[config.mk]
export PLATFORM = asap7
export DESIGN_NAME = alu_issue_ctrl_flat
export DESIGN_NICKNAME = d
export VERILOG_FILES = /design/src/rtl/alu_issue_ctrl_pkg.sv /design/src/rtl/alu_issue_ctrl_if.sv /design/src/rtl/alu_issue_ctrl_funct_decode.sv /design/src/rtl/alu_issue_ctrl.sv /design/src/flat_wrapper.sv
export SDC_FILE = /design/constraint.sdc
export NUM_CORES = 1
export LEC_CHECK = 0
export BUFFER_PORTS_ARGS = -buffer_cell BUFx2_ASAP7_75t_R
export CORE_ASPECT_RATIO = 1.75
export CORE_MARGIN = 1.5
export CORE_UTILIZATION = 50
export CORNER = TC
export DETAILED_ROUTE_END_ITERATION = 6
export MAX_ROUTING_LAYER = M5
export PLACE_DENSITY = 0.82
export RECOVER_POWER = 100
export SLEW_MARGIN = 20
export SYNTH_ARGS = -nofsm -noshare
export SYNTH_HDL_FRONTEND = slang
export SYNTH_SLANG_ARGS = --single-unit
export TNS_END_PERCENT = 100
[constraint.sdc]
# times in ps, capacitances in fF
create_clock -name clk -period 340 [get_ports clk]
set_clock_uncertainty 15 [all_clocks]
set_input_delay 51 -clock clk [delete_from_list [all_inputs] [get_ports clk]]
set_output_delay 51 -clock clk [all_outputs]
set_load 5 [all_outputs]
[src/rtl/alu_issue_ctrl_pkg.sv]
// Shared definitions for the ALU issue controller: funct codes, ALU select codes,
// FSM state encoding and the decoder result bundle.
package alu_issue_ctrl_pkg;

  localparam logic [5:0] FN_ADD = 6'b100000;
  localparam logic [5:0] FN_SUB = 6'b100010;
  localparam logic [5:0] FN_AND = 6'b100100;
  localparam logic [5:0] FN_OR  = 6'b100101;
  localparam logic [5:0] FN_SLT = 6'b101010;
  localparam logic [5:0] FN_MUL = 6'b011000;

  localparam logic [2:0] SEL_ADD  = 3'b000;
  localparam logic [2:0] SEL_SUB  = 3'b001;
  localparam logic [2:0] SEL_AND  = 3'b010;
  localparam logic [2:0] SEL_OR   = 3'b011;
  localparam logic [2:0] SEL_SLT  = 3'b100;
  localparam logic [2:0] SEL_MUL  = 3'b110;
  localparam logic [2:0] SEL_IDLE = 3'b111;

  typedef enum logic [1:0] {
    ST_IDLE  = 2'd0,
    ST_ISSUE = 2'd1,
    ST_EXEC  = 2'd2,
    ST_WB    = 2'd3
  } state_t;

  typedef struct packed {
    logic [2:0] sel;
    logic       legal;
    logic       is_mul;
    logic       is_nop;
  } dec_t;

endpackage

[src/rtl/alu_issue_ctrl_if.sv]
// Bundle of the instruction, register-file, ALU and writeback signals around the issue controller.
// master = controller side, slave = surrounding pipeline/testbench side.
interface alu_issue_ctrl_if #(parameter int CNT_W = 16);

  logic             instr_valid;
  logic             instr_ready;
  logic [31:0]      instr;
  logic [4:0]       rs_addr;
  logic [4:0]       rt_addr;
  logic [31:0]      rs_data;
  logic [31:0]      rt_data;
  logic [31:0]      op1;
  logic [31:0]      op2;
  logic [2:0]       sel;
  logic [31:0]      alu_result;
  logic             alu_zero;
  logic             wb_valid;
  logic             wb_ready;
  logic [4:0]       wb_addr;
  logic [31:0]      wb_data;
  logic             wb_zero;
  logic             illegal;
  logic [CNT_W-1:0] retired;

  modport master (
    input  instr_valid, instr, rs_data, rt_data, alu_result, alu_zero, wb_ready,
    output instr_ready, rs_addr, rt_addr, op1, op2, sel,
           wb_valid, wb_addr, wb_data, wb_zero, illegal, retired
  );

  modport slave (
    output instr_valid, instr, rs_data, rt_data, alu_result, alu_zero, wb_ready,
    input  instr_ready, rs_addr, rt_addr, op1, op2, sel,
           wb_valid, wb_addr, wb_data, wb_zero, illegal, retired
  );

endinterface

[src/rtl/alu_issue_ctrl_funct_decode.sv]
// Combinational R-type decoder: instruction word -> ALU select, legal, is_mul, is_nop.
// Zero cycles latency; no flow control.
module alu_funct_decode
  import alu_issue_ctrl_pkg::*;
(
  input  logic [31:0] instr,
  output dec_t        dec
);

  always_comb begin
    dec     = '0;
    dec.sel = SEL_IDLE;
    if (instr == 32'd0) begin
      dec.legal  = 1'b1;
      dec.is_nop = 1'b1;
    end else if (instr[31:26] == 6'd0) begin
      dec.legal = 1'b1;
      case (instr[5:0])
        FN_ADD:  dec.sel = SEL_ADD;
        FN_SUB:  dec.sel = SEL_SUB;
        FN_AND:  dec.sel = SEL_AND;
        FN_OR:   dec.sel = SEL_OR;
        FN_SLT:  dec.sel = SEL_SLT;
        FN_MUL: begin
          dec.sel    = SEL_MUL;
          dec.is_mul = 1'b1;
        end
        default: dec.legal = 1'b0;
      endcase
    end
  end

endmodule

[src/rtl/alu_issue_ctrl.sv]
// ALU front-end: accepts one R-type instruction at a time, reads operands, holds the ALU, emits a wb beat.
// Accept-to-wb_valid is 2+N cycles (N = MUL_LATENCY for MUL, else 1); wb beat held until wb_ready.
module alu_issue_ctrl
  import alu_issue_ctrl_pkg::*;
#(
  parameter int MUL_LATENCY = 2,
  parameter int CNT_W       = 16
) (
  input  logic              clk,
  input  logic              rst_n,
  alu_issue_ctrl_if.master  bus
);

  localparam int LAT_W = (MUL_LATENCY > 1) ? $clog2(MUL_LATENCY) : 1;

  state_t           state, state_nxt;
  dec_t             dec;
  logic             accept, exec_last, retire;
  logic [4:0]       rs_q, rt_q, rd_q;
  logic [2:0]       sel_pend, sel_q;
  logic             mul_pend;
  logic [LAT_W-1:0] lat_cnt;
  logic [31:0]      op1_q, op2_q, result_q;
  logic             zero_q, illegal_q;
  logic [CNT_W-1:0] retired_q;

  alu_funct_decode u_decode (
    .instr (bus.instr),
    .dec   (dec)
  );

  always_ff @(posedge clk) begin
    if (!rst_n) state <= ST_IDLE;
    else        state <= state_nxt;
  end

  always_comb begin
    state_nxt       = state;
    accept          = 1'b0;
    exec_last       = 1'b0;
    retire          = 1'b0;
    bus.instr_ready = 1'b0;
    bus.wb_valid    = 1'b0;
    case (state)
      ST_IDLE: begin
        bus.instr_ready = rst_n;
        accept          = bus.instr_valid;
        retire          = accept && dec.is_nop;
        if (accept && dec.legal && !dec.is_nop) state_nxt = ST_ISSUE;
      end
      ST_ISSUE: state_nxt = ST_EXEC;
      ST_EXEC: begin
        exec_last = (lat_cnt == '0);
        if (exec_last) begin
          // rd==0 results are discarded but the instruction still counts as retired
          if (rd_q == 5'd0) begin
            retire    = 1'b1;
            state_nxt = ST_IDLE;
          end else begin
            state_nxt = ST_WB;
          end
        end
      end
      ST_WB: begin
        bus.wb_valid = 1'b1;
        if (bus.wb_ready) begin
          retire    = 1'b1;
          state_nxt = ST_IDLE;
        end
      end
      default: state_nxt = ST_IDLE;
    endcase
  end

  always_ff @(posedge clk) begin
    if (!rst_n) begin
      rs_q      <= '0;
      rt_q      <= '0;
      rd_q      <= '0;
      sel_pend  <= SEL_IDLE;
      mul_pend  <= 1'b0;
      sel_q     <= SEL_IDLE;
      lat_cnt   <= '0;
      op1_q     <= '0;
      op2_q     <= '0;
      result_q  <= '0;
      zero_q    <= 1'b0;
      illegal_q <= 1'b0;
      retired_q <= '0;
    end else begin
      illegal_q <= accept && !dec.legal;
      if (accept) begin
        rs_q     <= bus.instr[25:21];
        rt_q     <= bus.instr[20:16];
        rd_q     <= bus.instr[15:11];
        sel_pend <= dec.sel;
        mul_pend <= dec.is_mul;
      end
      if (state == ST_ISSUE) begin
        op1_q   <= bus.rs_data;
        op2_q   <= bus.rt_data;
        sel_q   <= sel_pend;
        lat_cnt <= mul_pend ? LAT_W'(MUL_LATENCY - 1) : '0;
      end
      if (state == ST_EXEC) begin
        if (exec_last) begin
          result_q <= bus.alu_result;
          zero_q   <= bus.alu_zero;
        end else begin
          lat_cnt <= lat_cnt - 1'b1;
        end
      end
      if (state != ST_IDLE && state_nxt == ST_IDLE) sel_q <= SEL_IDLE;
      if (retire) retired_q <= retired_q + 1'b1;
    end
  end

  assign bus.rs_addr = rs_q;
  assign bus.rt_addr = rt_q;
  assign bus.op1     = op1_q;
  assign bus.op2     = op2_q;
  assign bus.sel     = sel_q;
  assign bus.wb_addr = rd_q;
  assign bus.wb_data = result_q;
  assign bus.wb_zero = zero_q;
  assign bus.illegal = illegal_q;
  assign bus.retired = retired_q;

endmodule

[src/flat_wrapper.sv]
// flat-port wrapper written by rule: the top's interface ports become plain ports
module alu_issue_ctrl_flat import alu_issue_ctrl_pkg::*;
#(
  parameter int MUL_LATENCY = 2,
  parameter int CNT_W       = 16
)
  (clk, rst_n, bus_instr_valid, bus_instr, bus_rs_data, bus_rt_data, bus_alu_result, bus_alu_zero, bus_wb_ready, bus_instr_ready, bus_rs_addr, bus_rt_addr, bus_op1, bus_op2, bus_sel, bus_wb_valid, bus_wb_addr, bus_wb_data, bus_wb_zero, bus_illegal, bus_retired);
  alu_issue_ctrl_if #(.CNT_W(CNT_W)) bus_i ();
  input  logic clk;
  input  logic rst_n;
  input wire logic [$bits(bus_i.instr_valid)-1:0] bus_instr_valid;
  input wire logic [$bits(bus_i.instr)-1:0] bus_instr;
  input wire logic [$bits(bus_i.rs_data)-1:0] bus_rs_data;
  input wire logic [$bits(bus_i.rt_data)-1:0] bus_rt_data;
  input wire logic [$bits(bus_i.alu_result)-1:0] bus_alu_result;
  input wire logic [$bits(bus_i.alu_zero)-1:0] bus_alu_zero;
  input wire logic [$bits(bus_i.wb_ready)-1:0] bus_wb_ready;
  output wire logic [$bits(bus_i.instr_ready)-1:0] bus_instr_ready;
  output wire logic [$bits(bus_i.rs_addr)-1:0] bus_rs_addr;
  output wire logic [$bits(bus_i.rt_addr)-1:0] bus_rt_addr;
  output wire logic [$bits(bus_i.op1)-1:0] bus_op1;
  output wire logic [$bits(bus_i.op2)-1:0] bus_op2;
  output wire logic [$bits(bus_i.sel)-1:0] bus_sel;
  output wire logic [$bits(bus_i.wb_valid)-1:0] bus_wb_valid;
  output wire logic [$bits(bus_i.wb_addr)-1:0] bus_wb_addr;
  output wire logic [$bits(bus_i.wb_data)-1:0] bus_wb_data;
  output wire logic [$bits(bus_i.wb_zero)-1:0] bus_wb_zero;
  output wire logic [$bits(bus_i.illegal)-1:0] bus_illegal;
  output wire logic [$bits(bus_i.retired)-1:0] bus_retired;
  assign bus_i.instr_valid = bus_instr_valid;
  assign bus_i.instr = bus_instr;
  assign bus_i.rs_data = bus_rs_data;
  assign bus_i.rt_data = bus_rt_data;
  assign bus_i.alu_result = bus_alu_result;
  assign bus_i.alu_zero = bus_alu_zero;
  assign bus_i.wb_ready = bus_wb_ready;
  assign bus_instr_ready = bus_i.instr_ready;
  assign bus_rs_addr = bus_i.rs_addr;
  assign bus_rt_addr = bus_i.rt_addr;
  assign bus_op1 = bus_i.op1;
  assign bus_op2 = bus_i.op2;
  assign bus_sel = bus_i.sel;
  assign bus_wb_valid = bus_i.wb_valid;
  assign bus_wb_addr = bus_i.wb_addr;
  assign bus_wb_data = bus_i.wb_data;
  assign bus_wb_zero = bus_i.wb_zero;
  assign bus_illegal = bus_i.illegal;
  assign bus_retired = bus_i.retired;
  alu_issue_ctrl #(.MUL_LATENCY(MUL_LATENCY), .CNT_W(CNT_W)) u_core (.clk(clk), .rst_n(rst_n), .bus(bus_i));
endmodule
==> results.toml, run 1 <==
[worst_setup_path]
crit_start = "u_core.state[0]"
start_kind = "register"
max_stage_delay_ps = 73
slowest_stage = "DFFHQNx2"
r2r_start = "u_core.state[1]"
worstSetupPathType = "register to output pin"
cp-end-kind = "output pin"
required_ps = 274
crit_chain = "BUFx12f -> AND3x1 -> BUFx2"
regToRegEndpoint = "u_core.bus.retired[8]"
reg2reg_depth = 8
r2r_slack_ps = 20
crit_arrival_ps = 259
endpoint = "bus_instr_ready"
critPathMaxFanout = 68

[synth]
avgSynthCellArea_sq_um = 0.126
synth_area_sq_um = 86.3
ys_warn_count = 1
synth_nets = 817
syn_inst = 684
synth_compound_area_frac = 0.213
ys_async_sr_fraction = 0
synth-main-ff-cell = "DFFHQNx1"
synth-simple-area-share = 0.193
synth_comb_area_leader = "compound AO/OA/AOI/OAI gates"
synth.lib_cells_used.distinct = 26
synthAdderAreaFrac = 0
yosysSeqAreaShare = 0.470
synth_xor_xnor_area_share = 0.00372
ys_ff_latch = 139

[route]
m2_length_um = 792
top_layer_used = "M5"
wl_per_cell_um = 2.06
firstDrtPassIters = 4
viasPerCell = 6.44
ant_nets = 0
drt_iter0_drc = 151
drt_wl_total_um = 2460
dr_wl_m3_um = 1220
num_vias = 7711
wl_m4_um = 286
route.detailed.drc = 0

[clock_network]
numCtsBuffers = 17
cts_setup_buffers = 0
clk_latency_ps = 84
clk_path_buf_depth = 2
htree_levels = 4
root_buffer = "BUFx4"
cts_tree = "done"
clock_sinks = 139
clk_pin_slew_ps = 16

[floorplan]
initial_core_util = 0.513
die_w_um = 12.9
die_h_um = 20.4
rows = 63
io_pins = 267
design.die.area_sq_um = 263
core_area_sq_um = 168

[grt]
grt_max_degree = 95
grt_pass1_vias = 7240
grt_usage = 0.140
overflow = 0
grt_pass1_wl_um = 3620

[placement]
hpwl_um = 1680
gp_congestion = 0.633
portBuffers = 266

[timing]
layout_min_cycle_time_ps = 325
hold_viol = 0
setup_violations = 0
clock.fmax_mhz = 3080
post-route-period-util = 0.956
grt_setup_unrepaired = "false"
tightest_slew_ps = 183
finalSetupTns_ps = 0
slew_headroom = 0.429
finalMaxSlewViolations = 0

[min_path]
hp-class = "input pin to register"

[power]
p_per_area_mw_per_mm2 = 9730
ir_drop_uv = 6250
leakage_nw = 127

[cells_and_area]
final_util = 0.733
layout_common_cells = "395 x BUFx2, 146 x INVx1, 138 x DFFHQNx1"
drive_above_1_share = 0.567
fillers = 716
antenna_cells = 0
final_common_cell = "BUFx2"
area_delta_synth_final_pct = 42.9
fin_nets = 1191

[run]
cap_violations = 0

[outcome]
status = "complete, no violations"
[state kept, by name, summed over array words and instances, names as in the netlist, 2 cells and up]
register	cells
u_core.state	2
u_core.bus.rt_addr	5
u_core.bus.op2	32
u_core.bus.wb_data	32
u_core.sel_pend	3
u_core.bus.op1	32
u_core.bus.rs_addr	5
u_core.bus.sel	3
u_core.bus.wb_addr	5
u_core.bus.retired	16
[cell families (layout without fill, tap and decap cells)]
group                     count (synthesis)  after routing
AOI/OAI and AO/OA                       160            160
xor gates and xnor gates                  2              2
buffers and inverters                   197            584
DFF                                     139            139
and+or+nand+nor                         186            186
[what timing repair did]
item                                   CTS  global route
endpoints found under the hold margin   57            42
resized for setup                        4             3
setup endpoints to repair                1             1
pin swaps                                0             0
hold buffers                            80            42
[final cells by class]
cell class | instances | area [sq um] | area share
repair buffers | 405 | 30.1 | 0.244
flip-flops and latches | 139 | 40.5 | 0.329
clock buffers | 27 | 6.40 | 0.0519
clock inverters | 5 | 0.714 | 0.00580
inverters | 147 | 6.44 | 0.0523
well taps | 126 | 3.67 | 0.0298
multi-input cells | 348 | 35.4 | 0.287
[worst min path at each step]
stage | start | to | slack, ps | cells after the start
floorplan | u_core.bus.sel[0] | u_core.bus.sel[0] | 48 | 2
global placement | u_core.bus.sel[2] | u_core.bus.sel[2] | 50 | 2
detailed placement | u_core.bus.sel[1] | u_core.bus.sel[1] | 51 | 2
CTS | bus_alu_result[24] | u_core.bus.wb_data[24] | 0.01 | 3
global route | bus_rt_data[0] | u_core.bus.op2[0] | -0.2 | 3
finish | bus_rt_data[0] | u_core.bus.op2[0] | 4 | 3
[cells in the mapped netlist (2+ instances only)]
| master | number | share of area |
|---|---|---|
| AND2x2 | 6 | 0.0061 |
| AND3x1 | 11 | 0.011 |
| AND3x2 | 2 | 0.0024 |
| AND5x1 | 2 | 0.0027 |
| AO21x1 | 11 | 0.011 |
| AOI21x1 | 4 | 0.0054 |
| BUFx2 | 48 | 0.041 |
| DFFHQNx1 | 139 | 0.47 |
| INVx1 | 146 | 0.074 |
| NAND2x1 | 42 | 0.043 |
| NOR2x1 | 6 | 0.0061 |
| OA211x2 | 125 | 0.17 |
| OA21x2 | 9 | 0.011 |
| OAI21x1 | 9 | 0.012 |
| OR2x2 | 23 | 0.023 |
| OR3x1 | 78 | 0.079 |
| OR4x1 | 13 | 0.015 |
| XNOR2x2 | 2 | 0.0037 |
[per-stage QoR]
step                      cell area (sq um)  setup slack, ps  total power [W]  std cells  hold WS [ps]
after floorplan                        86.3             17.2         0.000541        684          48.1
after global placement                  107             6.44         0.000575       1043          49.9
after detailed placement                107             4.15         0.000576       1043          50.7
after CTS                               120             2.21          0.00119       1155        0.0115
after global routing                    123             7.41          0.00122       1197        -0.199
final                                   123             14.8          0.00120       1197          3.67
[per-layer routing]
| layer | up-vias | track usage |
|---|---|---|
| M6 | 0 | - |
| M4 | 143 | 0.0521 |
| M7 | - | - |
| M3 | 571 | 0.218 |
| M2 | 3967 | 0.203 |
| M5 | 0 | 0.0528 |
| M1 | 3030 | - |
[where the power goes]
part	switching (W)	internal [W]	leakage (nW)	total (W)
combinational	0.0000406	0.0000532	85.9	0.0000940
clock	0.000206	0.000408	10.4	0.000613
sequential	0.00000154	0.000490	30.5	0.000492
total	0.000248	0.000951	127	0.00120
[worst max-delay path: cells and delay by family (launching register included)]
| kind | cells | cell delay, ps |
|---|---|---|
| AND/OR/NAND/NOR | 1 | 33 |
| buffers and inverters | 2 | 59 |
| flip-flops | 1 | 73 |
No activity file was read; power rests on OpenSTA's default activity.
==> inputs of run 2 (changes only) <==
- CORE_ASPECT_RATIO: 1.75 -> 1.4
- PLACE_DENSITY: 0.82 -> 0.88
==> results.toml, run 2 (synthesis results as in run 1) <==
[outcome]
status = "complete, no violations"

[route]
viasPerCell = 6.48
ant_nets = 0
wl_per_cell_um = 2.01
dr_wl_m3_um = 1180
m2_length_um = 765
route.detailed.drc = 0
drt_iter0_drc = 198
firstDrtPassIters = 4
drt_wl_total_um = 2350
num_vias = 7567
wl_m4_um = 203

[placement]
gp_congestion = 0.591
hpwl_um = 1660
portBuffers = 266

[cells_and_area]
final_util = 0.703
fin_nets = 1174
antenna_cells = 0
final_common_cell = "BUFx2"
drive_above_1_share = 0.559
area_delta_synth_final_pct = 38.9
layout_common_cells = "380 x BUFx2, 146 x INVx1, 138 x DFFHQNx1"

[timing]
slew_headroom = 0.190
grt_setup_unrepaired = "false"
clock.fmax_mhz = 3030
setup_violations = 0
tightest_slew_ps = 259
post-route-period-util = 0.970
finalSetupTns_ps = 0
finalMaxSlewViolations = 0
layout_min_cycle_time_ps = 330
hold_viol = 0

[clock_network]
htree_levels = 4
numCtsBuffers = 17
clock_sinks = 139
clk_latency_ps = 83
clk_path_buf_depth = 2
cts_tree = "done"
clk_pin_slew_ps = 15
root_buffer = "BUFx4"
cts_setup_buffers = 0

[grt]
grt_pass1_vias = 6972
grt_pass1_wl_um = 3430
grt_usage = 0.132
grt_max_degree = 75
overflow = 0

[floorplan]
rows = 57
die_w_um = 14.1
design.die.area_sq_um = 261
core_area_sq_um = 170
initial_core_util = 0.506
io_pins = 267
die_h_um = 18.5

[min_path]
min_to = "u_core.bus.op2[13]"
hold_path_startpoint = "bus_rt_data[13]"
hp-class = "input pin to register"
hold_depth = 3

[worst_setup_path]
regToRegEndpoint = "u_core.bus.wb_data[29]"
reg2reg_depth = 5
start_kind = "register"
r2r_start = "u_core.state[0]"
worstSetupPathType = "register to register"
r2r_slack_ps = 10
required_ps = 393
critPathMaxFanout = 67
cp-end-kind = "register"
crit_arrival_ps = 383

[power]
leakage_nw = 122
finalPower_w = 0.00109
ir_drop_uv = 8770
p_per_area_mw_per_mm2 = 9110

[run]
cap_violations = 0
run 2: cell types whose count changed in the layout (fill, tap and decap cells not counted):
| cell | change |
|---|---|
| BUFx24 | -3 |
| BUFx6f | -2 |
| BUFx10 | -1 |
| BUFx3 | +3 |
| BUFx2 | -15 |
| INVx3 | +2 |
| CKINVDCx5p33 | -1 |
| BUFx12f | -1 |
run 2: worst max-delay path by stage:
| stage | startpoint | endpoint | slack [ps] | cells past startpoint |
|---|---|---|---|---|
| after detailed placement | bus_instr[14] | u_core.bus.retired[12] | 1 | 8 |
| after global routing | u_core.state[0] | u_core.bus.retired[8] | 7 | 7 |
| final | u_core.state[0] | u_core.bus.wb_data[29] | 10 | 5 |
| after global placement | bus_instr[14] | u_core.bus.retired[12] | 3 | 8 |
| after floorplan | bus_instr[5] | u_core.bus.retired[11] | 17 | 8 |
| after CTS | u_core.state[0] | bus_instr_ready | 3 | 3 |
run 2: timing repair:
item / in CTS / in global routing
gates resized for setup: 2 / 2
hold buffers: 40 / 64
hold endpoints to repair: 36 / 64
setup endpoints to repair: 1 / 1
run 2: routing by layer:
layer,track usage,share of wire,vias up
M1,-,-,2995
M2,0.203,0.33,3823
M3,0.205,0.50,555
M4,0.0284,0.086,194
M5,0.0599,0.087,0
M6,-,0,0
M7,-,0,-
run 2: power by group:
group          internal, W  leakage (nW)  switching (W)
combinational    0.0000507          83.7      0.0000395
clock             0.000314          8.13       0.000195
sequential        0.000491          30.5     0.00000159
run 2: cell type report:
cell class	count	area, sq um
clock inverters	6	0.539
fillers	776	50.6
repair buffers	388	28.5
inverters	147	6.44
well taps	114	3.32
flip-flops and latches	139	40.5
clock buffers	25	5.03
multi-input cells	348	35.4
run 2: per-stage QoR:
| stage | setup slack [ps] | hold slack (ps) | std cells | area (sq um) |
|---|---|---|---|---|
| floorplan | 17.2 | 48.1 | 684 | 86.3 |
| global placement | 2.83 | 50.7 | 1032 | 107 |
| detailed placement | 1.36 | 50.8 | 1032 | 107 |
| CTS | 3.04 | 0.00737 | 1103 | 115 |
| global route | 7.00 | 0.0212 | 1167 | 120 |
| finish | 10.2 | 2.91 | 1167 | 120 |
run 2: worst max-delay path: stages, from the launching register on:
cell      delay, ps
DFFHQNx2         69
INVx2            28
OR3x1            35
BUFx3            60
NAND2x1          37
OA211x2          35
